--- src/rtl/collatz_sched.sv ---
// Round-robin scheduler sharing one collatz kernel between NUM_REQ requesters.
// Handshake: a requester holds req_valid/req_n until it sees its one-cycle
// req_ready pulse; the job result returns as a one-cycle resp_valid pulse on
// the same requester's bit, with resp_data/resp_timeout valid in that cycle.
// FSM state is visible as r_state (state_t) for checkers.
module collatz_sched #(
  parameter int NUM_REQ    = 4,
  parameter int RST_CYCLES = 2,
  parameter int TIMEOUT    = 65535
) (
  input  logic                   clk,
  input  logic                   rst,
  input  logic [NUM_REQ-1:0]     req_valid,
  input  logic [32*NUM_REQ-1:0]  req_n,
  output logic [NUM_REQ-1:0]     req_ready,
  output logic [NUM_REQ-1:0]     resp_valid,
  output logic [31:0]            resp_data,
  output logic                   resp_timeout,
  output logic                   busy,
  output logic                   kern_rst_n,
  output logic                   kern_start,
  output logic [31:0]            kern_n,
  input  logic                   kern_finish,
  input  logic [31:0]            kern_ret
);

  localparam int GW = $clog2(NUM_REQ);
  localparam int RW = $clog2(RST_CYCLES + 1);
  localparam int WW = $clog2(TIMEOUT);
  localparam logic [NUM_REQ-1:0] ONE = NUM_REQ'(1);

  typedef enum logic [1:0] {S_IDLE, S_KRST, S_RUN, S_RESP} state_t;

  state_t             r_state;
  state_t             w_state_nxt;
  logic [GW-1:0]      r_last_grant;
  logic [GW-1:0]      r_g_q;
  logic [31:0]        r_n_q;
  logic [RW-1:0]      r_rcnt;
  logic [WW-1:0]      r_wdog;
  logic [NUM_REQ-1:0] r_req_ready;
  logic [NUM_REQ-1:0] r_resp_valid;
  logic [31:0]        r_resp_data;
  logic               r_resp_timeout;
  logic               r_busy;
  logic               r_kern_rst_n;
  logic               r_kern_start;
  logic [31:0]        r_kern_n;

  logic               w_found;
  logic [GW-1:0]      w_gnt;
  logic [GW-1:0]      w_idx;
  logic [31:0]        w_gnt_n;
  logic               w_wdog_exp;

  assign req_ready    = r_req_ready;
  assign resp_valid   = r_resp_valid;
  assign resp_data    = r_resp_data;
  assign resp_timeout = r_resp_timeout;
  assign busy         = r_busy;
  assign kern_rst_n   = r_kern_rst_n;
  assign kern_start   = r_kern_start;
  assign kern_n       = r_kern_n;

  assign w_wdog_exp = (r_wdog == WW'(TIMEOUT - 1));

  // Round-robin search: first valid requester after last_grant, wrapping.
  always_comb begin
    w_found = 1'b0;
    w_gnt   = '0;
    w_idx   = '0;
    w_gnt_n = '0;
    for (int i = 1; i <= NUM_REQ; i++) begin
      w_idx = GW'((int'(r_last_grant) + i) % NUM_REQ);
      if (!w_found && req_valid[w_idx]) begin
        w_found = 1'b1;
        w_gnt   = w_idx;
        w_gnt_n = req_n[{w_idx, 5'd0} +: 32];
      end
    end
  end

  // State register.
  always_ff @(posedge clk or posedge rst) begin
    if (rst) r_state <= S_IDLE;
    else     r_state <= w_state_nxt;
  end

  // Next-state logic; kernel finish beats the watchdog on the same cycle.
  always_comb begin
    w_state_nxt = r_state;
    case (r_state)
      S_IDLE:  if (w_found) w_state_nxt = S_KRST;
      S_KRST:  if (r_rcnt == '0) w_state_nxt = S_RUN;
      S_RUN:   if (kern_finish || w_wdog_exp) w_state_nxt = S_RESP;
      S_RESP:  w_state_nxt = S_IDLE;
      default: w_state_nxt = S_IDLE;
    endcase
  end

  // Datapath and registered outputs, all derived from the upcoming state.
  always_ff @(posedge clk or posedge rst) begin
    if (rst) begin
      r_last_grant   <= GW'(NUM_REQ - 1);
      r_g_q          <= '0;
      r_n_q          <= '0;
      r_rcnt         <= '0;
      r_wdog         <= '0;
      r_req_ready    <= '0;
      r_resp_valid   <= '0;
      r_resp_data    <= '0;
      r_resp_timeout <= 1'b0;
      r_busy         <= 1'b0;
      r_kern_rst_n   <= 1'b0;
      r_kern_start   <= 1'b0;
      r_kern_n       <= '0;
    end else begin
      r_busy       <= (w_state_nxt != S_IDLE);
      r_kern_rst_n <= (w_state_nxt == S_RUN);
      r_kern_start <= (w_state_nxt == S_RUN);
      r_req_ready  <= '0;
      r_resp_valid <= '0;
      case (r_state)
        S_IDLE: begin
          if (w_found) begin
            r_req_ready <= ONE << w_gnt;
            r_n_q       <= w_gnt_n;
            r_g_q       <= w_gnt;
            r_rcnt      <= RW'(RST_CYCLES - 1);
          end
        end
        S_KRST: begin
          if (r_rcnt == '0) begin
            r_wdog   <= '0;
            r_kern_n <= r_n_q;
          end else begin
            r_rcnt <= r_rcnt - 1'b1;
          end
        end
        S_RUN: begin
          r_wdog <= r_wdog + 1'b1;
          if (kern_finish) begin
            r_resp_data    <= kern_ret;
            r_resp_timeout <= 1'b0;
            r_resp_valid   <= ONE << r_g_q;
          end else if (w_wdog_exp) begin
            r_resp_data    <= 32'hFFFF_FFFF;
            r_resp_timeout <= 1'b1;
            r_resp_valid   <= ONE << r_g_q;
          end
        end
        S_RESP: begin
          r_last_grant <= r_g_q;
        end
        default: ;
      endcase
    end
  end

endmodule

--- config.mk ---
export PLATFORM = asap7
export DESIGN_NAME = collatz_sched
export DESIGN_NICKNAME = d
export VERILOG_FILES = /design/src/rtl/collatz_sched.sv
export SDC_FILE = /design/constraint.sdc
export NUM_CORES = 1
export LEC_CHECK = 0
export ABC_AREA = 1
export BUFFER_PORTS_ARGS = -buffer_cell BUFx3_ASAP7_75t_R
export CORE_UTILIZATION = 30
export CORNER = BC
export CTS_CLUSTER_DIAMETER = 10
export DETAILED_ROUTE_END_ITERATION = 16
export MAX_ROUTING_LAYER = M5
export SLEW_MARGIN = 0
export SYNTH_ARGS = -nofsm -noshare
export SYNTH_HDL_FRONTEND = slang
export SYNTH_SLANG_ARGS = --single-unit
export TNS_END_PERCENT = 5
--- constraint.sdc ---
# times in ps, capacitances in fF
create_clock -name clk -period 524 [get_ports clk]
set_clock_uncertainty 20 [all_clocks]
set_input_delay 78.6 -clock clk [delete_from_list [all_inputs] [get_ports clk]]
set_output_delay 78.6 -clock clk [all_outputs]
set_load 2 [all_outputs]
[Yosys cells after proc, flatten, opt, wreduce, memory -nomap -nowiden]
Index checks and enable logic that the tools add are counted.
Storage, ports and cells
  bits in registers: 131
  input port bits: 167
  output and inout port bits: 76
  logic and storage cells: 93
Cells by class
  $add $sub $neg: 6
  magnitude comparators: 4
  equal/unequal tests: 8
  shift-type cells: 6
  multiplexer cells: 38
  reductions and logical operators: 18
Operator list (number)
  128-bit by 8-bit indexed part select with 32-bit output: 4
  32-bit two-way mux: 6
  16-bit one-hot mux with 2 select lines: 1
  4-bit two-way mux: 5
  2-bit two-way mux: 9
  16-bit by 1-bit adder with 16-bit output (second input constant): 1
  16-bit == test (second input constant): 1
  16-bit two-way mux: 1
  2-bit by 3-bit less-than comparator with 1-bit output (second input constant): 4
  1-bit two-way mux: 10
  1-bit binary-select mux with 2-bit select: 4
  2-bit one-hot mux with 4 select lines: 1
  2-bit AND reduction: 4
  2-bit nonzero test: 4
  1-bit by 2-bit left shift with 4-bit output (first input constant): 2
  2-bit == test (second input constant): 3
  2-bit inequality test (second input constant): 3
  2-bit by 1-bit adder with 2-bit output (second input constant): 2
  2-bit adder (second input constant): 2
  2-bit logical NOT: 2
  2-bit one-hot mux with 2 select lines: 1
  1-bit logical AND: 3
  1-bit logical NOT: 3
  3-bit AND reduction: 1
  3 further kinds: 3

[Longest topological paths before layout]
  depth after elaboration: 16
  mapped depth: 11
  mapped depth without buffers: 10

[Worst setup path after synthesis]
OpenSTA, ideal clock, no wires.
  kind: input to register
  start point: in req_valid[2]
  end point: reg r_n_q[10]
  setup time: 15.0 ps
  arrival: 206.7 ps
  data required time: 489.0 ps
  setup slack: 282.3 ps
  stages on the path: 9
  buffers on the path: 1
  cell sequence: INVx1 NOR2x1 NOR2x1 NOR2x1 NOR2x2 BUFx3 NOR2x1 NOR3x1 AOI21x1
On the way
  cells in the longest elaborated chain, start to end: 13
  elaborated cells between the ends (all ways): 23
  those cells by class: 16 x mux; 7 x reduce/logical
RTL lines
  from (decl): RTL line 13  | input logic [NUM_REQ-1:0] req_valid,
  1-bit binary-select mux with 2-bit select: RTL line 75  | if (!w_found && req_valid[w_idx]) begin
  1-bit two-way mux (implied by the code): RTL line 75
  1-bit two-way mux: RTL line 75
  1-bit logical NOT: RTL line 75
  1-bit logical AND: RTL line 75
  1-bit two-way mux: RTL line 75
  1-bit logical NOT: RTL line 75
  1-bit logical AND: RTL line 75
  1-bit two-way mux: RTL line 75
  1-bit logical NOT: RTL line 75
  1-bit logical AND: RTL line 75
  1-bit two-way mux: RTL line 75
  2-bit AND reduction (no line)
  to (signal assigned): RTL line 127  | r_n_q <= w_gnt_n;
  to (decl): RTL line 38  | logic [31:0] r_n_q;
Parallel ways exist; a longest one is shown, timed or not. The select of a mux whose other input is x is not followed.
A chain may end at the register's enable or synchronous reset.

[Final worst setup path]
  start point: reg r_last_grant[0]
  end point: reg r_n_q[2]
On the way
  cells in the longest elaborated chain, start to end: 14
  elaborated cells between the ends (all ways): 31
  those cells by class: 4 x add/sub; 4 x shift; 16 x mux; 7 x reduce/logical
RTL lines
  from (decl): RTL line 36  | logic [GW-1:0] r_last_grant;
  from (signal assigned): RTL line 104  | r_last_grant <= GW'(NUM_REQ - 1);
  from (signal assigned): RTL line 153  | r_last_grant <= r_g_q;
  branches (longest 14 deep; another with 2-bit by 1-bit adder with 2-bit output)
Several ways; the timed one is not identified. The select of a mux whose other input is x is not followed.

==> qor.log <==
[run_status] outcome finished with violations
[run_status] violations in the final reports slew limit
[sta] worst-case hold slack 9.26 ps
[layout] share of post-route cells with drive strength above 1 0.269
[drt] Remaining DRCs 0
[setup_path] flop2flop setup slack 107 ps
[setup_path] arrival time at the worst endpoint 448 ps
[power] share of total power consumed by net switching 0.499
[yosys] netlist area before placement 178 sq um
[setup_path] launching element type of the critical path flip-flop
[min_path] worst-case hold path end point resp_data[10]$_DFFE_PP0P_
[clocking] htree depth 4
[clocking] Num Clock Sinks 131
[sta] setup repair after global routing missed its margin false
[layout] number of inserted filler cells in the final layout 2886
[drt] overall via count from detail_route 13186
[global_routing] number of global-route vias before repair 12378
[place] global placer's final weighted congestion 0.625
[clocking] number of hold buffers added after cts 0
[layout] antenna diode count 0
[yosys] synth top area cells DFFASRHQNx1 28%, AOI21x1 19%, NOR2x1 13%
[place] HPWL Detailed 3300 microns
[sta] final count of negative-setup-slack endpoints 0
[power] power per cell area 18700 mW/mm^2
[setup_path] capture point of the worst reg-to-reg path r_n_q[2]$_DFFE_PP0P_
[setup_path] CP endpoint kind flip-flop
[setup_path] depth of the worst register-to-register path 9
[floorplanning] width of the die 26.4 microns
[yosys] sequential cell area fraction in the yosys report 0.278
[yosys] Syn. warnings 1
[global_routing] global-route wire length before repair 6770 microns
[power] sequential fraction of design power 0.178
[clocking] number of buffers on the longest clock path 2
[floorplanning] Die Footprint 696 sq um
[clocking] TritonCTS clock tree built
[clocking] worst skew pair latency 60 ps
[layout] nets 1939
[yosys] cell accounting for the most synthesized area DFFASRHQNx1
[sta] Final Max Slew Viols 22
[drt] post-detailed-route wirelength per cell 2.21 microns
[floorplanning] Top-Level Pins 243
[min_path] number of instances on the worst hold path 3
[yosys] fraction of post-synthesis cell area in the top cell type by area 0.278
[sta] maximum clock rate 2400 MHz
[layout] fin area 213 sq um
[place] dpl cell area 205 sq um
[power] combinational share of power 0.689
[drt] total iterations of the first detailed-routing run 3
[setup_path] launch instance of the worst register-to-register path r_last_grant[0]$_DFFE_PP1P_
[setup_path] class of the most critical setup path reg2reg
[sta] Relative slew margins -0.0282
[sta] post-layout min period 417 ps
[sta] post-route clock period utilization 0.796
[global_routing] total global-route track usage 0.0989
[min_path] worst hold start kern_ret[10]
[drt] Total Routed Length 4340 microns
[clocking] quantity of gates resized following cts 0
[power] P_sw 1.99 mW
[sta] endpoints failing hold 0
[drt] DR iter-0 viols 223
[floorplanning] Cell Rows 90
[sta] post-route setup TNS 0 ps
[flow_run] count of max-cap constraint violations 0
[setup_path] largest fanout of any net on the critical path 100
[power] cell leakage power 115 nW
[clocking] CTS Root Buffer Type BUFx8
[drt] via density per instance 6.71
[layout] Syn-to-layout area delta 19.4%
[clocking] TritonCTS Buffers 17
[place] count of input and output buffers 242
[yosys] Unique masters post-synth 28
[clocking] number of buffers inserted by post-CTS setup repair 0
[power] clock group share of total power 0.133
[global_routing] total global routing overflow 0
[min_path] Hold Crit Class in2reg
[floorplanning] Core Box Area 592 sq um
[global_routing] largest net degree at the start of global routing 101
[drt] Detail Route Antenna Nets 0
[floorplanning] effective utilization at floorplan 0.301
[power] cell internal power dissipation 2.00 mW
[setup_path] beginning of the critical path r_last_grant[0]$_DFFE_PP1P_
[floorplanning] y dimension of the die 26.4 microns
[yosys] number of storage elements in the synthesis netlist 131
[sta] pin slew with the least headroom to its limit 329 ps
[power] maximum vdd drop 6.45 mV
[yosys] average instance area after synthesis 0.122 sq um
[clocking] clock-pin transition on the worst setup and hold timing paths 10 ps
[setup_path] Critical Path RT 555 ps
[yosys] Post-Synthesis Cells 1461
[registers in the layout (all words and copies together) (netlist names)]
register,count
r_g_q,2
resp_data,32
r_n_q,32
resp_timeout,1
r_wdog,16
r_last_grant,2
kern_n,32
kern_start,1
resp_valid,4
r_rcnt,2
req_ready,4
r_state,2
busy,1
[worst max-delay path, cell delays in order (launching register included)]
cell and delay, ps:
DFFASRHQNx1 50, BUFx3 42, BUFx6f 38, AND2x2 58, AOI21x1 16, NOR2x1 14
NOR2x1 13, NOR2x1 10, NOR3x1 14, AOI21x1 8
[metal layers]
| metal | vias up | track usage | routed length (microns) |
|---|---|---|---|
| M5 | 0 | 0.0189 | 120 |
| M6 | 0 | - | 0 |
| M2 | 7269 | 0.185 | 1860 |
| M1 | 5200 | - | - |
| M4 | 119 | 0.0188 | 320 |
| M7 | - | - | 0 |
| M3 | 598 | 0.148 | 2040 |
[power by group through the flow]
stage / registers (mW) / logic (mW) / clock network [mW]
floorplan: 0.701 / 2.32 / 0
global placement: 0.718 / 2.68 / 0
detailed placement: 0.718 / 2.71 / 0
CTS: 0.711 / 2.71 / 0.541
global route: 0.719 / 2.87 / 0.553
finish: 0.710 / 2.75 / 0.531
[area by class of cell]
cell class	count	area [sq um]	area share
clock inverter	14	2.48	0.0116
inverter	115	5.15	0.0242
timing repair buffer	261	23.2	0.109
tap	180	5.25	0.0246
clock buffer	18	5.48	0.0257
tie	131	5.73	0.0269
multi-input combinational	1115	116	0.545
sequential	131	49.7	0.233
[cells in the mapped netlist (all sizes together)]
master	instances
OA21	41
BUF	99
OR4	7
AND4	1
AND3	7
OAI21	44
TIEHI	1
AO21	8
OR2	32
NOR2	263
XOR2	1
AND2	104
NAND2	205
INV	115
AO32	5
OAI22	2
DFFASRHQN	131
AOI21	295
NAND3	4
NOR3	96
[cells by family (layout without fill, tap and decap cells)]
family / Yosys count / after routing / share of synthesized area
AND/OR/NAND/NOR: 719 / 719 / 0.395
AO/OA/AOI/OAI: 395 / 395 / 0.254
other: 1 / 131 / 0.000245
buffers and inverters: 214 / 408 / 0.0714
flip-flops: 131 / 131 / 0.278
XOR/XNOR: 1 / 1 / 0.000899
[worst max path at each step]
stage	to	slack [ps]
2_1_floorplan	r_last_grant[0]$_DFFE_PP1P_	83
3_3_place_gp	r_n_q[0]$_DFFE_PP0P_	177
3_5_place_dp	r_n_q[1]$_DFFE_PP0P_	171
4_1_cts	r_n_q[2]$_DFFE_PP0P_	167
5_1_grt	r_n_q[5]$_DFFE_PP0P_	112
6_report	r_n_q[2]$_DFFE_PP0P_	107
[placed cells by master, fill, tap and decap left out, types with 44 or more instances in the layout]
cell | Yosys | routed
AND2x2 | 104 | 104
AOI21x1 | 295 | 295
BUFx3 | 20 | 255
DFFASRHQNx1 | 131 | 131
INVx1 | 113 | 111
NAND2x1 | 204 | 201
NOR2x1 | 261 | 261
NOR3x1 | 96 | 96
OAI21x1 | 44 | 44
TIEHIx1 | 1 | 131
[per-stage QoR]
step,worst slack (ps),util,power [mW],std cells
floorplan,83.4,-,3.02,1591
CTS,167,0.360,3.97,1965
global placement,177,0.347,3.40,1933
detailed placement,171,0.347,3.43,1933
global route,112,0.360,4.14,1965
finish,107,0.360,3.99,1965
(Power assumes the default switching activity.)
